[config.mk]
export PLATFORM = asap7
export DESIGN_NAME = reg8_share_arb
export DESIGN_NICKNAME = d
export VERILOG_FILES = /design/src/rtl/reg8_share_arb.sv
export SDC_FILE = /design/constraint.sdc
export NUM_CORES = 1
export LEC_CHECK = 0
export BUFFER_PORTS_ARGS = -buffer_cell BUFx2_ASAP7_75t_R
export CAP_MARGIN = 40
export CORE_UTILIZATION = 55
export CORNER = WC
export DETAILED_ROUTE_END_ITERATION = 7
export PLACE_DENSITY = 0.88
export SLEW_MARGIN = 15
export SYNTH_ARGS = -nofsm -noshare
export SYNTH_HDL_FRONTEND = slang
export SYNTH_HIERARCHICAL = 1
export SYNTH_MINIMUM_KEEP_SIZE = 0
export SYNTH_SLANG_ARGS = --single-unit
[constraint.sdc]
# times in ps, capacitances in fF
create_clock -name clk -period 820 [get_ports clk]
set_input_delay 41 -clock clk [delete_from_list [all_inputs] [get_ports clk]]
set_output_delay 41 -clock clk [all_outputs]
set_load 10 [all_outputs]
[src/rtl/reg8_share_arb.sv]
// Round-robin write arbiter that shares one WIDTH-bit register among NREQ requesters.
// A winner may lock the register for back-to-back exclusive writes.

module reg8_share_arb_lane #(
    parameter int NREQ  = 4,
    parameter int WIDTH = 8,
    parameter int PW    = 2,
    parameter int IDX   = 0
) (
    input  logic [NREQ-1:0]  req,
    input  logic [PW-1:0]    ptr,
    input  logic [PW-1:0]    owner,
    input  logic             locked,
    input  logic             en,
    input  logic [WIDTH-1:0] d_lane,
    output logic             gnt,
    output logic [WIDTH-1:0] d_sel
);
    localparam logic [PW-1:0] MY_IDX = PW'(IDX);

    // Position of requester j in the rotating scan that starts at ptr.
    function automatic int scan_pos(input int j, input logic [PW-1:0] p);
        int r;
        r = j + NREQ - int'(p);
        if (r >= NREQ) r = r - NREQ;
        return r;
    endfunction

    logic blocked;
    int   my_pos;

    always_comb begin
        blocked = 1'b0;
        my_pos  = scan_pos(IDX, ptr);
        for (int j = 0; j < NREQ; j++) begin
            if (j != IDX && req[j] && scan_pos(j, ptr) < my_pos)
                blocked = 1'b1;
        end
        if (!en)
            gnt = 1'b0;
        else if (locked)
            gnt = req[IDX] && (owner == MY_IDX);
        else
            gnt = req[IDX] && !blocked;
        d_sel = gnt ? d_lane : '0;
    end
endmodule

module reg8_share_arb #(
    parameter int NREQ  = 4,
    parameter int WIDTH = 8
) (
    input  logic                     clk,
    input  logic                     areset_n,
    input  logic [NREQ-1:0]          req,
    input  logic [NREQ-1:0]          lock,
    input  logic [NREQ*WIDTH-1:0]    d,
    output logic [NREQ-1:0]          gnt,
    output logic [WIDTH-1:0]         q,
    output logic                     q_upd,
    output logic [$clog2(NREQ)-1:0]  owner,
    output logic                     locked
);
    localparam int PW = $clog2(NREQ);

    typedef enum logic {OPEN, LOCKED} mode_t;

    mode_t                       mode, mode_nxt;
    logic [PW-1:0]               ptr, ptr_nxt;
    logic [PW-1:0]               win_idx;
    logic                        wr;
    logic [WIDTH-1:0]            wr_data;
    logic [NREQ-1:0][WIDTH-1:0]  d_sel;

    assign locked = (mode == LOCKED);

    // One arbitration slice per requester; each decides its own grant.
    generate
        for (genvar i = 0; i < NREQ; i++) begin : g_lane
            reg8_share_arb_lane #(
                .NREQ (NREQ),
                .WIDTH(WIDTH),
                .PW   (PW),
                .IDX  (i)
            ) u_lane (
                .req   (req),
                .ptr   (ptr),
                .owner (owner),
                .locked(locked),
                .en    (areset_n),
                .d_lane(d[i*WIDTH +: WIDTH]),
                .gnt   (gnt[i]),
                .d_sel (d_sel[i])
            );
        end
    endgenerate

    always_comb begin
        win_idx = '0;
        wr_data = '0;
        for (int i = 0; i < NREQ; i++) begin
            if (gnt[i]) win_idx = PW'(i);
            wr_data = wr_data | d_sel[i];
        end
        wr      = |gnt;
        ptr_nxt = (win_idx == PW'(NREQ-1)) ? '0 : win_idx + PW'(1);
    end

    // Lock exit looks only at the owner's lock bit, write or no write.
    always_comb begin
        mode_nxt = mode;
        case (mode)
            OPEN:    if (wr && lock[win_idx]) mode_nxt = LOCKED;
            LOCKED:  if (!lock[owner])        mode_nxt = OPEN;
            default: mode_nxt = OPEN;
        endcase
    end

    always_ff @(posedge clk or negedge areset_n) begin
        if (!areset_n) begin
            mode  <= OPEN;
            ptr   <= '0;
            owner <= '0;
            q     <= '0;
            q_upd <= 1'b0;
        end else begin
            mode  <= mode_nxt;
            q_upd <= wr;
            if (wr) begin
                q     <= wr_data;
                owner <= win_idx;
                ptr   <= ptr_nxt;
            end
        end
    end
endmodule

[asap7_excerpts/config.mk]
# Some lines of asap7/config.mk
# A value set with ?= is a default, which the design's own settings replace.
export DONT_USE_CELLS          = *x1p*_ASAP7* *xp*_ASAP7*
export DONT_USE_CELLS          += SDF* ICG*
export IO_PLACER_H             ?= M4
export IO_PLACER_V             ?= M5
export PLACE_DENSITY ?= 0.60
export MIN_ROUTING_LAYER       ?= M2
export MIN_CLK_ROUTING_LAYER   ?= M4
export MAX_ROUTING_LAYER       ?= M7
[asap7_excerpts/tech.lef]
# Some lines of asap7/lef/asap7_tech_1x_201209.lef
LAYER M2
  TYPE ROUTING ;
  DIRECTION HORIZONTAL ;
  WIDTH 0.018 ;
  PITCH 0.045 0.036 ;
END M2
LAYER M3
  TYPE ROUTING ;
  DIRECTION VERTICAL ;
  PITCH 0.036 ;
  WIDTH 0.018 ;
END M3
LAYER M4
  TYPE ROUTING ;
  DIRECTION HORIZONTAL ;
  PITCH 0.048 ;
  WIDTH 0.024 ;
END M4
LAYER M5
  TYPE ROUTING ;
  DIRECTION VERTICAL ;
  PITCH 0.048 ;
  WIDTH 0.024 ;
END M5
LAYER M6
  TYPE ROUTING ;
  DIRECTION HORIZONTAL ;
  PITCH 0.064 ;
  WIDTH 0.032 ;
END M6
LAYER M7
  TYPE ROUTING ;
  DIRECTION VERTICAL ;
  PITCH 0.064 ;
  WIDTH 0.032 ;
  TYPE ROUTING ;
  DIRECTION VERTICAL ;
END M7
# Some lines of asap7/lef/asap7sc7p5t_28_R_1x_220121a.lef
SITE asap7sc7p5t
  CLASS CORE ;
  SIZE 0.054 BY 0.270 ;
END asap7sc7p5t
[asap7_excerpts/setRC.tcl]
# Some lines of asap7/setRC.tcl
# kohm/um and fF/um, for estimates until the routed wires are extracted.
set_layer_rc -layer M2 -resistance 4.62311E-02 -capacitance 1.84542E-01
set_layer_rc -layer M3 -resistance 3.63251E-02 -capacitance 1.53955E-01
set_layer_rc -layer M4 -resistance 2.03083E-02 -capacitance 1.89434E-01
set_layer_rc -layer M5 -resistance 1.93005E-02 -capacitance 1.71593E-01
set_layer_rc -layer M6 -resistance 1.18619E-02 -capacitance 1.76146E-01
set_layer_rc -layer M7 -resistance 1.25311E-02 -capacitance 1.47030E-01
set_wire_rc -signal -resistance 3.23151E-02 -capacitance 1.73323E-01
set_wire_rc -clock -resistance 5.13971E-02 -capacitance 1.44549E-01
[asap7_excerpts/cells.lib]
/* Parts of the Liberty data used for synthesis and timing (excerpt, values as in the source).
   Cells: for some kinds of gate, the type with the most instances after synthesis (run 1). It also
   covers part of the worst setup path after layout (run 1). Some of that path's arcs have their
   delay table, with only the index points near the path's slews and loads. Of an arc's conditions,
   only those that set its delay on the path are kept. Units and nominal conditions, the same in
   each file, are given once. Everything else is left out. */
/* asap7/lib/NLDM/asap7sc7p5t_AO_RVT_SS_nldm_211120.lib.gz */
library (asap7sc7p5t_AO_RVT_SS_nldm_211120) {
  delay_model : table_lookup;
  capacitive_load_unit (1,ff);
  leakage_power_unit : "1pW";
  time_unit : "1ps";
  voltage_unit : "1V";
  input_threshold_pct_fall : 50;
  input_threshold_pct_rise : 50;
  nom_temperature : 100;
  nom_voltage : 0.63;
  output_threshold_pct_fall : 50;
  output_threshold_pct_rise : 50;
  slew_lower_threshold_pct_fall : 10;
  slew_lower_threshold_pct_rise : 10;
  slew_upper_threshold_pct_fall : 90;
  slew_upper_threshold_pct_rise : 90;
  operating_conditions (PVT_0P63V_100C) {
    process : 1;
    temperature : 100;
    voltage : 0.63;
  }
  lu_table_template (delay_template_7x7_x1) {
    variable_1 : input_net_transition;
    variable_2 : total_output_net_capacitance;
  }
  cell (AO32x1_ASAP7_75t_R) {
    area : 0.11664;
    pin (Y) {
      direction : output;
      function : "(A1 * A2 * A3) + (B1 * B2)";
      max_capacitance : 46.08;
      timing () {
        related_pin : "B2";
        timing_sense : positive_unate;
        timing_type : combinational;
        when : "(A1 * A2 * !A3 * B1)";
        cell_fall (delay_template_7x7_x1) {
          index_1 ("10, 20");
          index_2 ("0.72, 1.44, 2.88");
          values ( \
            "44.4481, 49.647, 58.4521", \
            "47.0937, 52.4011, 61.1537" \
          );
        }
      }
    }
    pin (A1) {
      direction : input;
      capacitance : 0.466978;
    }
    pin (A2) {
      direction : input;
      capacitance : 0.382854;
    }
    pin (A3) {
      direction : input;
      capacitance : 0.431154;
    }
    pin (B1) {
      direction : input;
      capacitance : 0.415392;
    }
    pin (B2) {
      direction : input;
      capacitance : 0.373094;
    }
  }
}
/* asap7/lib/NLDM/asap7sc7p5t_INVBUF_RVT_SS_nldm_220122.lib.gz */
library (asap7sc7p5t_INVBUF_RVT_SS_nldm_211120) {
  lu_table_template (delay_template_7x7_x1) {
    variable_1 : input_net_transition;
    variable_2 : total_output_net_capacitance;
  }
  cell (INVx1_ASAP7_75t_R) {
    area : 0.04374;
    leakage_power () {
      value : 707.158;
    }
    pin (Y) {
      direction : output;
      function : "!A";
      max_capacitance : 46.08;
      timing () {
        related_pin : "A";
        timing_sense : negative_unate;
        timing_type : combinational;
        cell_rise (delay_template_7x7_x1) {
          index_1 ("40, 80, 160");
          index_2 ("2.88, 5.76, 11.52, 23.04");
          values ( \
            "36.9058, 55.3468, 92.0173, 165.379", \
            "49.924, 70.5385, 107.323, 180.453", \
            "67.3146, 96.2208, 137.845, 211.234" \
          );
        }
      }
    }
    pin (A) {
      direction : input;
      capacitance : 0.578766;
    }
  }
}
/* asap7/lib/NLDM/asap7sc7p5t_OA_RVT_SS_nldm_211120.lib.gz */
library (asap7sc7p5t_OA_RVT_SS_nldm_211120) {
  lu_table_template (delay_template_7x7_x1) {
    variable_1 : input_net_transition;
    variable_2 : total_output_net_capacitance;
  }
  cell (OA211x2_ASAP7_75t_R) {
    area : 0.11664;
    pin (Y) {
      direction : output;
      function : "(A1 * B * C) + (A2 * B * C)";
      max_capacitance : 92.16;
      timing () {
        related_pin : "B";
        timing_sense : positive_unate;
        timing_type : combinational;
        when : "(A1 * !A2 * C)";
        cell_fall (delay_template_7x7_x1) {
          index_1 ("5, 10, 20");
          index_2 ("1.44, 2.88, 5.76, 11.52");
          values ( \
            "52.4219, 58.8562, 68.9501, 85.4971", \
            "54.1305, 60.556, 70.6417, 87.2095", \
            "57.3654, 63.7964, 73.8898, 90.4312" \
          );
        }
      }
    }
    pin (A1) {
      direction : input;
      capacitance : 0.452518;
    }
    pin (A2) {
      direction : input;
      capacitance : 0.481403;
    }
    pin (B) {
      direction : input;
      capacitance : 0.364942;
    }
    pin (C) {
      direction : input;
      capacitance : 0.375156;
    }
  }
}
/* asap7/lib/NLDM/asap7sc7p5t_SEQ_RVT_SS_nldm_220123.lib */
library (asap7sc7p5t_SEQ_RVT_SS_nldm_220123) {
  lu_table_template (delay_template_7x7) {
    variable_1 : input_net_transition;
    variable_2 : total_output_net_capacitance;
  }
  cell (DFFASRHQNx1_ASAP7_75t_R) {
    area : 0.37908;
    leakage_power () {
      value : 4004.39;
    }
    pin (QN) {
      direction : output;
      function : "IQN";
      max_capacitance : 46.08;
      timing () {
        related_pin : "CLK";
        timing_sense : non_unate;
        timing_type : rising_edge;
        cell_fall (delay_template_7x7) {
          index_1 ("20, 40");
          index_2 ("1.44, 2.88");
          values ( \
            "95.2297, 109.433", \
            "102.134, 116.347" \
          );
        }
      }
    }
    pin (CLK) {
      direction : input;
      capacitance : 0.433982;
    }
    pin (D) {
      direction : input;
      capacitance : 0.527811;
    }
    pin (RESETN) {
      direction : input;
      capacitance : 0.704025;
    }
    pin (SETN) {
      direction : input;
      capacitance : 1.02641;
    }
    ff (IQN,IQNN) {
      clear : "!SETN";
      clocked_on : "CLK";
      next_state : "!D";
      preset : "!RESETN";
    }
  }
}
/* asap7/lib/NLDM/asap7sc7p5t_SIMPLE_RVT_SS_nldm_211120.lib.gz */
library (asap7sc7p5t_SIMPLE_RVT_SS_nldm_211120) {
  lu_table_template (delay_template_7x7_x1) {
    variable_1 : input_net_transition;
    variable_2 : total_output_net_capacitance;
  }
  cell (AND5x1_ASAP7_75t_R) {
    area : 0.11664;
    leakage_power () {
      value : 1223.56;
    }
    pin (Y) {
      direction : output;
      function : "(A * B * C * D * E)";
      max_capacitance : 368.64;
    }
    pin (A) {
      direction : input;
      capacitance : 0.481024;
    }
    pin (B) {
      direction : input;
      capacitance : 0.433086;
    }
    pin (C) {
      direction : input;
      capacitance : 0.431762;
    }
    pin (D) {
      direction : input;
      capacitance : 0.431474;
    }
    pin (E) {
      direction : input;
      capacitance : 0.469494;
    }
  }
  cell (OR4x1_ASAP7_75t_R) {
    area : 0.10206;
    pin (Y) {
      direction : output;
      function : "(A) + (B) + (C) + (D)";
      max_capacitance : 46.08;
      timing () {
        related_pin : "B";
        timing_sense : positive_unate;
        timing_type : combinational;
        cell_fall (delay_template_7x7_x1) {
          index_1 ("20, 40, 80, 160");
          index_2 ("5.76, 11.52, 23.04");
          values ( \
            "89.3761, 118.943, 175.312", \
            "93.4106, 122.963, 179.326", \
            "101.497, 131.176, 187.468", \
            "114.194, 144.554, 201.183" \
          );
        }
      }
    }
    pin (A) {
      direction : input;
      capacitance : 0.553988;
    }
    pin (B) {
      direction : input;
      capacitance : 0.50988;
    }
    pin (C) {
      direction : input;
      capacitance : 0.505853;
    }
    pin (D) {
      direction : input;
      capacitance : 0.524946;
    }
  }
}
**Cells and area after synthesis (run 1), for the excerpt's cell types**

Instances and area:

| library cell | count | total area (µm²) |
|---|---|---|
| INVx1 | 28 | 1.225 |
| AND5x1 | 16 | 1.866 |
| DFFASRHQNx1 | 14 | 5.307 |
| OA211x2 | 13 | 1.516 |
| OR4x1 | 9 | 0.919 |
| AO32x1 | 1 | 0.117 |
| types not in the excerpt (24) | 97 | 10.119 |
| all cells | 178 | 21.068 |

**Cell delays on the worst setup path of the routed design (run 1)**

With extracted wires. A load is pins plus wire; the timer also models wire resistance, so a delay can differ from the table's value at that load.

- Kind: flip-flop to flip-flop
- Clock arrival at the launching flip-flop: 61.7 ps

Arcs:

| library cell | timing arc | edge in and out | input wire delay (ps) | input slew (ps) | fanout | output load (fF) | arc delay (ps) | output arrival (ps) |
|---|---|---|---|---|---|---|---|---|
| DFFASRHQNx1 | CLK to QN | rise to fall | 0.0 | 38.6 | 2 | 1.70 | 104.1 | 165.8 |
| INVx1 | A to Y | fall to rise | 0.1 | 47.8 | 11 | 8.89 | 77.8 | 243.7 |
| INVx1 | A to Y | rise to fall | 1.1 | 137.7 | 9 | 5.20 | 73.4 | 318.1 |
| OA211x2 | A1 to Y | fall to fall | 0.4 | 86.5 | 1 | 0.41 | 62.6 | 381.1 |
| OA211x2 | B to Y | fall to fall | 0.0 | 19.4 | 6 | 4.81 | 70.1 | 451.3 |
| OR4x1 | B to Y | fall to fall | 0.7 | 43.0 | 18 | 15.17 | 139.6 | 591.5 |
| AND2x4 | B to Y | fall to fall | 0.3 | 173.4 | 1 | 0.46 | 61.9 | 653.7 |
| AO32x1 | B2 to Y | fall to fall | 0.0 | 16.7 | 1 | 0.71 | 46.1 | 699.9 |

- Arrival: 699.9 ps
- Required time: 881.1 ps
- Setup slack: 181.2 ps

==> results of run 1 <==
[per-stage QoR]
stage	cells	hold WS, ps	setup WS [ps]	utilization
floorplan	191	12.8	135	-
global placement	278	54.3	195	0.690
detailed placement	278	55.4	184	0.690
CTS	282	0.965	182	0.698
global route	283	21.7	161	0.700
finish	283	23.6	181	0.700
[worst max-delay path, delay by kind of cell (launching register included)]
family          cells  cell delay (ps)
simple gates        2              201
compound gates      3              179
buf+inv             2              151
flops               1              104
[cells in the mapped netlist, drive strengths merged]
library cell / count
OR4: 9
OR3: 3
OA31: 1
OR2: 2
AND4: 10
INV: 31
AO32: 1
AOI22: 1
OAI22: 1
AND5: 16
NOR2: 12
AND2: 4
DFFASRHQN: 14
BUF: 15
TIEHI: 1
AO21: 13
OAI21: 4
NAND2: 2
OA211: 13
AND3: 10
OA21: 12
AOI21: 1
AO221: 2
[what timing repair did]
action | 4_1_cts | 5_1_grt
hold buffers | 1 | 1
hold endpoints to repair | 2 | 2
resized for setup | 0 | 0
[flip-flops by register name (all words and copies together), names as in the netlist]
| name | cells |
|---|---|
| q_upd | 1 |
| owner | 2 |
| ptr | 2 |
| q | 8 |
| locked | 1 |
[final cells by class]
type,count,area (µm²),area share
Multi-Input combinational cell,117,12.4,0.484
Sequential cell,14,5.31,0.207
Timing Repair Buffer,60,4.37,0.171
Inverter,31,1.40,0.0547
Tap cell,44,1.28,0.0501
Tie cell,14,0.612,0.0239
Clock buffer,3,0.219,0.00855
[kinds of logic after synthesis]
logic type             after synthesis  synth area share
AOI/OAI and AO/OA                   49             0.256
buffers and inverters               46             0.158
DFF                                 14             0.252
other                                1           0.00208
and+or+nand+nor                     68             0.332
[where the power goes]
group	total [mW]	switching, mW	internal (mW)
sequential	0.0287	0.00466	0.0240
combinational	0.104	0.0659	0.0382
clock	0.00779	0.00484	0.00295
total	0.141	0.0754	0.0652
[path summary, 6_finish.rpt]
kind                                   from            endpoint  slack [ps]  cells after the start
max                        locked$_DFF_PN0_    locked$_DFF_PN0_         181                      7
min in group clk                    lock[3]    locked$_DFF_PN0_          47                      3
min reg2reg                q[6]$_DFFE_PN0P_    q[6]$_DFFE_PN0P_         113                      2
max in group asynchronous          areset_n    q[2]$_DFFE_PN0P_         648                      4
max reg2reg                locked$_DFF_PN0_    locked$_DFF_PN0_         181                      7
min                                areset_n  ptr[1]$_DFFE_PN0P_          24                      3
[per-layer routing]
layer	wire, µm	vias up	GRT usage
M1	-	765	-
M2	156	943	0.199
M3	220	168	0.167
M4	66	36	0.0313
M5	35	0	0.0457
M6	0	0	0
M7	0	-	0
==> impl_results.md, run 1 <==
- Status: finished, final reports clean
- Drt pass-1 iters: 4
- Proportion of synthesized chip area in sequential cells: 0.252
- CTS sink count: 14
- CTS max path bufs: 2
- Port-buffer cells: 57
- Worst-Margin Slew: 234 ps
- Antenna Cells: 0
- Syn_area_per_cell: 0.118 µm²
- Cell variety after synth: 30
- GRT overflow: 0
- Core area: 36.6 µm²
- Final hold vios: 0
- Cell taking the most area after synthesis: DFFASRHQNx1
- Commonest cells after routing, fill and taps aside: 63 x BUFx2, 28 x INVx1, 16 x AND5x1
- Vias: 1912
- Mapped cell area: 21.1 µm²
- Power density over the cells: 5510 mW/mm²
- Post-Route WL: 479 µm
- CP max stage cell: OR4x1
- Drc violations: 0
- Die X: 8.19 µm
- Post-DP Area: 25.2 µm²
- Layout net count: 283
- Largest net degree at the start of global routing: 33
- Worst skew pair latency: 62 ps
- Tot GR Track Use: 0.0895
- Post-synth top area share: 0.252
- GPL Wtd Cong: 0.516
- Number of CTS-inserted buffers: 3
- Ys Warns: 36
- Std-Cell Rows: 22
- First DRT Iteration DRCs: 63
- Synth-to-layout area growth: 21.5%
- CTS tree: done
- HPWL after DPL: 381 µm
- Die H: 8.19 µm
- WS Path Type: register to register
- Root Buffer: BUFx2
- # Max-Cap Violations: 0
- Synth area leaders: DFFASRHQNx1 25%, AND5x1 8.9%, BUFx6f 7.6%
- Post-DR vias/cell: 6.76
- Crit path DAT: 700 ps
- Post-DR wirelength/cell: 1.69 µm
- Worst EP required: 881 ps
- Commonest non-fill, non-tap cell in the layout: BUFx2
- Flops & latches, synth: 14
- Final-layout fill cell count: 227
- Worst setup EP type: register
- Total power after layout: 0.141 mW
- Endpoints failing setup: 0
- CP startpoint kind: register
- I/O pin cnt: 58
- Maximum fanout along the worst path: 18
- Slew HR: 0.270
- First-pass GRT wire length: 784 µm
- Period utilization: 0.779
- Worst Skew: 4.77 ps
- Slew Viols, Final: 0
- RSZ-0062 raised after global routing: no
- Reg clk slew, reported paths: 39 ps
- Post-route cell area: 25.6 µm²
- Starting density of the core: 0.576
- Cell chain of the critical path: INVx1, INVx1, OA211x2, OA211x2, OR4x1, AND2x4, AO32x1
- Lkg Pwr: 274 nW
- Post-synthesis instance total: 178
- Final ANT Viol Nets: 0
- Setup TNS Final: 0 ps
- HP Class: input port to async pin
- Minimum clock period: 639 ps
- DIE AREA: 67.1 µm²
- Maximum vdd drop: 1500 µV
- H-tree levels: 1
- Share of layout cells above drive strength 1: 0.460
- Vias in the first global route: 1745
- Max Fclk: 1570 MHz
- Post-CTS Setup Repair Bufs: 0
- Largest stage delay, worst path: 140 ps
(Power assumes the default switching activity.)
==> inputs of run 2 (changes only) <==
- ABC_AREA: default -> 1
- CORE_UTILIZATION: 55 -> 47
- PLACE_DENSITY: 0.88 -> 0.79
- clock period: 820 -> 510 ps (I/O delays scaled with it)
==> run 2 against run 1 <==
Sequential power grew 52%. Critical path type unchanged. Clock power grew 60%. Routed wire length grew 9.0%. Core utilization shrank 6.3 points. Clock-buffer cell count is the same. Flip-flop and latch count is the same. Highest routed layer unchanged.
==> impl_results.md, run 2 <==
- Mapped cell area: 22.6 µm² (+7.3%)
- Post-synthesis compound-gate area fraction: 0.339 (+0.0827)
- R2R depth: 8 (+1)
- Status: finished, final reports clean
- Std-Cell Rows: 25 (+14%)
- Switching Power: 0.145 mW (+92%)
- DIE AREA: 79.8 µm² (+19%)
- Post-synth ARST share: 1.00 (unchanged)
- Cell variety after synth: 27 (-10%)
- HPWL after DPL: 431 µm (+13%)
- Setup WS post-layout: 42.2 ps (-139 ps)
- Largest register FFs: 8 (unchanged)
- Cell taking the most area after synthesis: DFFASRHQNx1
- Vias in the first global route: 1907 (+9.3%)
- Maximum vdd drop: 2550 µV (+71%)
- Reg-to-Reg Start: ptr[1]$_DFFE_PN0P_
- GPL Wtd Cong: 0.491 (-4.7%)
- CTS sink count: 14 (unchanged)
- Final Core Density: 0.637 (-0.0632)
- Die X: 8.93 µm (+9.1%)
- Root Buffer: BUFx2
- H-tree levels: 1 (unchanged)
- Hold Slack: 19.4 ps (-4.14 ps)
- Final hold vios: 0 (unchanged)
- Cell chain of the critical path: INVx1, BUFx2, OAI21x1, AOI21x1, BUFx2, NOR3x1, OR4x1, AO21x2
- Max Fclk: 2140 MHz (+37%)
- Drc violations: 0 (unchanged)
- Worst EP required: 567 ps (-314 ps)
- Commonest non-fill, non-tap cell in the layout: BUFx2
- Sequential cell area: 5.31 µm² (unchanged)
- RR Endpoint: q[5]$_DFFE_PN0P_
- Ys Warns: 36 (unchanged)
- CP startpoint kind: register
- Post-CTS Setup Repair Bufs: 0 (unchanged)
- Count leader, synth: INVx1
- Post-route cell area: 29.5 µm² (+15%)
- Most used cell, CP: BUFx2
- Post-DR vias/cell: 5.94 (-12%)
- Post_cts resized: 0 (unchanged)
- Synth area leaders: DFFASRHQNx1 23%, AOI211x1 12%, NOR3x1 12%
- Largest regs: q: 8 flops, owner: 2 flops, ptr: 2 flops
- Slew Viols, Final: 0 (unchanged)
- Lkg Pwr: 281 nW (+2.7%)
- Starting density of the core: 0.488 (-0.0880)
- Tot GR Track Use: 0.0833 (-0.00617)
- CTS tree: done
- Final ANT Viol Nets: 0 (unchanged)
- Largest net degree at the start of global routing: 14 (-58%)
- Slew HR: 0.671 (+0.401)
- Final-layout fill cell count: 266 (+17%)
- Crit path DAT: 525 ps (-175 ps)
- Minimum clock period: 468 ps (-171 ps)
- I/O pin cnt: 58 (unchanged)
- First-pass GRT wire length: 840 µm (+7.1%)
- Dpl cells: 320 (+15%)
- CP delay by family, top: buffers and inverters
- Core area: 46.3 µm² (+27%)
- Sequential share of power: 0.175 (-0.029)
- First DRT Iteration DRCs: 37 (-41%)
- Commonest cells after routing, fill and taps aside: 75 x BUFx2, 57 x INVx1, 17 x NOR3x1
- Buffers and inverters on the worst path: 3 (+1)
- Synth Flop Type: DFFASRHQNx1
- XOR/XNOR Fraction of Synth Area: 0 (unchanged)
- Syn_area_per_cell: 0.117 µm² (-1.1%)
- Worst Skew: 4.80 ps (+0.0291 ps)
- Final Non-Filler Cells: 325 (+15%)
- Leading cell types by count after synthesis: 59 x INVx1, 17 x NOR3x1, 16 x AOI211x1, 16 x OAI21x1, 14 x DFFASRHQNx1
- Number of CTS-inserted buffers: 3 (unchanged)
- Multi-input logic area: 13.6 µm² (+9.9%)
- WP depth: 8 (+1)
- Post-DP Area: 29.1 µm² (+15%)
- Clock power share: 0.050 (-0.005)
- Largest stage delay, worst path: 93 ps (-47 ps)
- Total power after layout: 0.248 mW (+76%)
- Layout net count: 319 (+13%)
- Place WS: 51.4 ps (-132 ps)
- WS Path Type: register to register
- Endpoints failing setup: 0 (unchanged)
- Reg clk slew, reported paths: 39 ps (about the same)
- CTS max path bufs: 2 (unchanged)
- Worst-Margin Slew: 105 ps (-128 ps)
- Worst skew pair latency: 61 ps (about the same)
- CP Launch Point: ptr[1]$_DFFE_PN0P_
- Post-DR wirelength/cell: 1.61 µm (-5.1%)
- Largest family of logic cells by synthesized area: compound AO/OA/AOI/OAI gates
- Port-buffer cells: 57 (unchanged)
- Period utilization: 0.917 (+0.138)
- Post-Route WL: 522 µm (+9.0%)
- Critical Path Sink: q[5]$_DFFE_PN0P_
- Flops & latches, synth: 14 (unchanged)
- Reg-to-reg slack, setup: 42 ps (-139 ps)
- Worst setup EP type: register
- Setup TNS Final: 0 ps (unchanged)
- Synth-to-layout area growth: 30.4%
- Maximum fanout along the worst path: 8 (-10)
- CP max stage cell: DFFASRHQNx1
- Share of layout cells above drive strength 1: 0.375 (-0.0857)
- # Max-Cap Violations: 0 (unchanged)
- Post-synth top area share: 0.235 (-0.0171)
- Proportion of synthesized chip area in sequential cells: 0.235 (-0.0171)
- Net Sw Frac: 0.584 (+0.0485)
- Int Power: 0.103 mW (+58%)
- Antenna Cells: 0 (unchanged)
- HP Class: input port to async pin
- Post-synthesis instance total: 193 (+8.4%)
- GRT overflow: 0 (unchanged)
- Die H: 8.93 µm (+9.1%)
- Power share of the combinational group: 0.774 (+0.033)
- Vias: 1931 (+0.99%)
- Simple-Gate Fraction of Synth Area: 0.259 (-0.0735)
- Adder-Cell Fraction of Synth Area: 0 (unchanged)
- RSZ-0062 raised after global routing: no
- Drt pass-1 iters: 4 (unchanged)
- Cts hold-fix bufs: 2 (+1)
- Top reg by flops: q
- Power density over the cells: 8430 mW/mm² (+53%)
run 2: changes by cell type in the layout (fill, tap and decap cells not counted), sizes merged, moves of 2 or more:
cell | previous run | this run
AND4 | 10 | 0
AND5 | 16 | 0
AO221 | 2 | 0
AOI21 | 1 | 13
AOI211 | 0 | 16
BUF | 63 | 75
INV | 31 | 64
NAND2 | 2 | 6
NOR2 | 12 | 4
NOR3 | 0 | 17
OA21 | 12 | 2
OA211 | 13 | 0
OAI21 | 4 | 16
OR3 | 3 | 0
run 2: how the worst min path moves through the flow:
stage / start / to / cells after the start / slack [ps]
3_3_place_gp: areset_n / ptr[0]$_DFFE_PN0P_ / 1 / 36
4_1_cts: areset_n / ptr[0]$_DFFE_PN0P_ / 3 / 20
3_5_place_dp: areset_n / ptr[0]$_DFFE_PN0P_ / 1 / 36
5_1_grt: areset_n / locked$_DFF_PN0_ / 3 / 20
6_report: areset_n / ptr[0]$_DFFE_PN0P_ / 3 / 19
2_1_floorplan: areset_n / locked$_DFF_PN0_ / 0 / -3
run 2: kinds of logic after synthesis:
family / count (synthesis)
buf+inv: 70
simple gates: 48
compound gates: 60
flops: 14
other cells: 1
run 2: worst min-delay path, stage by stage:
cell   delay (ps)
BUFx2          19
BUFx2          35
BUFx2          46
run 2: layer usage:
metal  track usage  routed length, µm
M2           0.179                177
M3           0.166                248
M4          0.0289                 63
M5          0.0324                 32
M6               0                  0
M7               0                  0
run 2: cell type report:
| class | count | area share |
|---|---|---|
| repair buffers | 72 | 0.178 |
| inverters | 64 | 0.102 |
| flip-flops and latches | 14 | 0.180 |
| multi-input cells | 108 | 0.462 |
| well taps | 50 | 0.0495 |
| tie cells | 14 | 0.0208 |
| clock buffers | 3 | 0.00742 |
run 2: power by group through the flow:
stage / combinational, mW / sequential (mW) / clock (mW)
3_3_place_gp: 0.191 / 0.0441 / 0
6_report: 0.192 / 0.0435 / 0.0125
3_5_place_dp: 0.192 / 0.0443 / 0
2_1_floorplan: 0.168 / 0.0439 / 0
5_1_grt: 0.199 / 0.0440 / 0.0135
4_1_cts: 0.193 / 0.0436 / 0.0126
==> inputs of run 3 (changes only) <==
- CORE_UTILIZATION: 47 -> 40
- PLACE_DENSITY: 0.79 -> 0.7
==> run 3 against run 2 <==
Clock power is 46% higher. Largest cell class unchanged. Final area is 0.99% higher. Die area is 13% higher. Via count is 1.9% higher. Clock-buffer cell count is 1 higher. First-iteration DRC count is 11% higher. Sequential power hardly changed. Worst setup slack better by 3.5 ps.
==> impl_results.md, run 3 (synthesized netlist as in run 2, its figures left out) <==
- Status: finished, final reports clean
- Post-CTS Setup Repair Bufs: 0 (unchanged)
- Commonest non-fill, non-tap cell in the layout: BUFx2
- Drt pass-1 iters: 2 (-2)
- Reg-to-Reg Start: ptr[0]$_DFFE_PN0P_
- H-tree levels: 1 (unchanged)
- Cell chain of the critical path: INVx1, OR2x2, OAI21x1, AOI21x1, BUFx2, NOR3x1, OR4x1, AO21x2
- WS Path Type: register to register
- RR Endpoint: q[3]$_DFFE_PN0P_
- M2 Usage GRT: 0.161 (-0.0179)
- Post-Route WL: 532 µm (+1.9%)
- HPWL after DPL: 433 µm (+0.37%)
- Worst skew pair latency: 62 ps (about the same)
- Endpoints failing setup: 0 (unchanged)
- Final hold vios: 0 (unchanged)
- Hold path start: lock[2]
- Buffers and inverters on the worst path: 2 (-1)
- Std-Cell Rows: 27 (+8.0%)
- Power density over the cells: 8550 mW/mm² (+1.5%)
- CTS sink count: 14 (unchanged)
- Total power after layout: 0.254 mW (+2.5%)
- GR peak layer: M2
- Reg clk slew, reported paths: 39 ps (about the same)
- Worst EP required: 571 ps (+4 ps)
- Die H: 9.52 µm (+6.5%)
- Top reg by flops: q
- Largest register FFs: 8 (unchanged)
- Tot GR Track Use: 0.0762 (-0.00713)
- CTS tree: done
- Post_cts resized: 0 (unchanged)
- M3 Usage GRT: 0.155 (-0.0106)
- CP max stage cell: DFFASRHQNx1
- Root Buffer: BUFx2
- Reg-to-reg slack, setup: 46 ps (+3 ps)
- M4 usage: 0.0257 (-0.00313)
- I/O pin cnt: 58 (unchanged)
- Largest regs: q: 8 flops, owner: 2 flops, ptr: 2 flops
- Vias in the first global route: 1952 (+2.4%)
- CP delay by family, top: simple AND/OR/NAND/NOR gates
- Port-buffer cells: 57 (unchanged)
- Wire length on M3: 250 µm (+0.81%)
- Core area: 54.3 µm² (+17%)
- Place WS: 51.3 ps (-0.0459 ps)
- HP Class: input port to register
- Maximum fanout along the worst path: 8 (unchanged)
- Period utilization: 0.910 (-0.00678)
- Drc violations: 0 (unchanged)
- Final ANT Viol Nets: 0 (unchanged)
- Worst Skew: 2.85 ps (-1.94 ps)
- Hold Path Sink: locked$_DFF_PN0_
- Final-layout fill cell count: 323 (+21%)
- Worst setup EP type: register
- Largest net degree at the start of global routing: 15 (+1)
- Setup TNS Final: 0 ps (unchanged)
- Largest stage delay, worst path: 91 ps (-2 ps)
- Commonest cells after routing, fill and taps aside: 75 x BUFx2, 57 x INVx1, 17 x NOR3x1
- DIE AREA: 90.6 µm² (+13%)
- Setup WS post-layout: 45.7 ps (+3.46 ps)
- Slew HR: 0.675 (+0.00451)
- First-pass GRT wire length: 865 µm (+3.0%)
- Max Fclk: 2150 MHz (+0.74%)
- Layout net count: 319 (unchanged)
- # Max-Cap Violations: 0 (unchanged)
- Share of layout cells above drive strength 1: 0.377 (+0.00227)
- Antenna Cells: 0 (unchanged)
- Minimum clock period: 464 ps (-3.46 ps)
- R2R depth: 8 (unchanged)
- Worst-Margin Slew: 104 ps (-1.44 ps)
- Routed wl M4: 57 µm (-9.5%)
- Starting density of the core: 0.416 (-0.0722)
- RSZ-0062 raised after global routing: no
- Lkg Pwr: 285 nW (+1.2%)
- CP startpoint kind: register
- M2 WL: 191 µm (+7.9%)
- Die X: 9.52 µm (+6.5%)
- GPL Wtd Cong: 0.521 (+6.0%)
- Hold depth: 5
- First DRT Iteration DRCs: 41 (+11%)
- Synth-to-layout area growth: 31.7%
- Post-DR wirelength/cell: 1.61 µm (+0.37%)
- Slew Viols, Final: 0 (unchanged)
- GRT overflow: 0 (unchanged)
- Crit path DAT: 525 ps (about the same)
- Vias: 1967 (+1.9%)
- Post-DR vias/cell: 5.96 (+0.32%)
- CTS max path bufs: 2 (unchanged)
- Maximum vdd drop: 1990 µV (-22%)
- Number of CTS-inserted buffers: 3 (unchanged)
[run 3: cell types whose count changed in the layout (fill, tap and decap cells not counted)]
cell / delta
BUFx8: +1
[run 3: worst register-to-register path: stages, from the launching register on]
cell         delay (ps)
DFFASRHQNx1          91
INVx1                58
OR2x2                52
OAI21x1              19
AOI21x1              33
BUFx2                75
NOR3x1               34
OR4x1                62
AO21x2               39
[run 3: layout make-up]
cell class                 instances  area, µm²  share of cell area
tap                               54       1.57              0.0529
sequential                        14       5.31               0.178
multi-input combinational        108       13.6               0.458
inverter                          64       3.00               0.101
timing repair buffer              72       5.25               0.176
clock buffer                       4      0.394              0.0132
tie                               14      0.612              0.0206
[run 3: what timing repair did]
action,4_1_cts,5_1_grt
hold buffers,2,0
endpoints found under the hold margin,14,0
endpoints found under the setup margin,0,0
[run 3: layer usage]
metal	vias to the layer above	share of wire
M1	777	-
M2	1021	0.36
M3	134	0.47
M4	35	0.11
M5	0	0.060
M6	0	0
M7	-	0
[run 3: per-stage QoR]
stage          utilization  instance area [µm²]  hold WS (ps)  instances
6_report             0.548                 29.8          22.1        330
5_1_grt              0.548                 29.8          21.9        330
4_1_cts              0.548                 29.8          21.7        330
3_5_place_dp         0.538                 29.2          49.7        324
3_3_place_gp         0.538                 29.2          48.8        324
2_1_floorplan            -                 23.4         -2.75        206
[run 3: where the power goes]
part	switching [mW]	internal, mW
logic	0.131	0.0610
registers	0.00578	0.0378
clock network	0.00843	0.00985
total	0.146	0.109
[run 3: worst max path at each step]
stage / to / cells past startpoint / startpoint
floorplan: locked$_DFF_PN0_ / 11 / owner[0]$_DFFE_PN0P_
global placement: q[3]$_DFFE_PN0P_ / 8 / ptr[0]$_DFFE_PN0P_
detailed placement: q[3]$_DFFE_PN0P_ / 8 / ptr[0]$_DFFE_PN0P_
CTS: q[3]$_DFFE_PN0P_ / 8 / ptr[0]$_DFFE_PN0P_
global route: q[3]$_DFFE_PN0P_ / 8 / ptr[0]$_DFFE_PN0P_
finish: q[3]$_DFFE_PN0P_ / 8 / ptr[0]$_DFFE_PN0P_
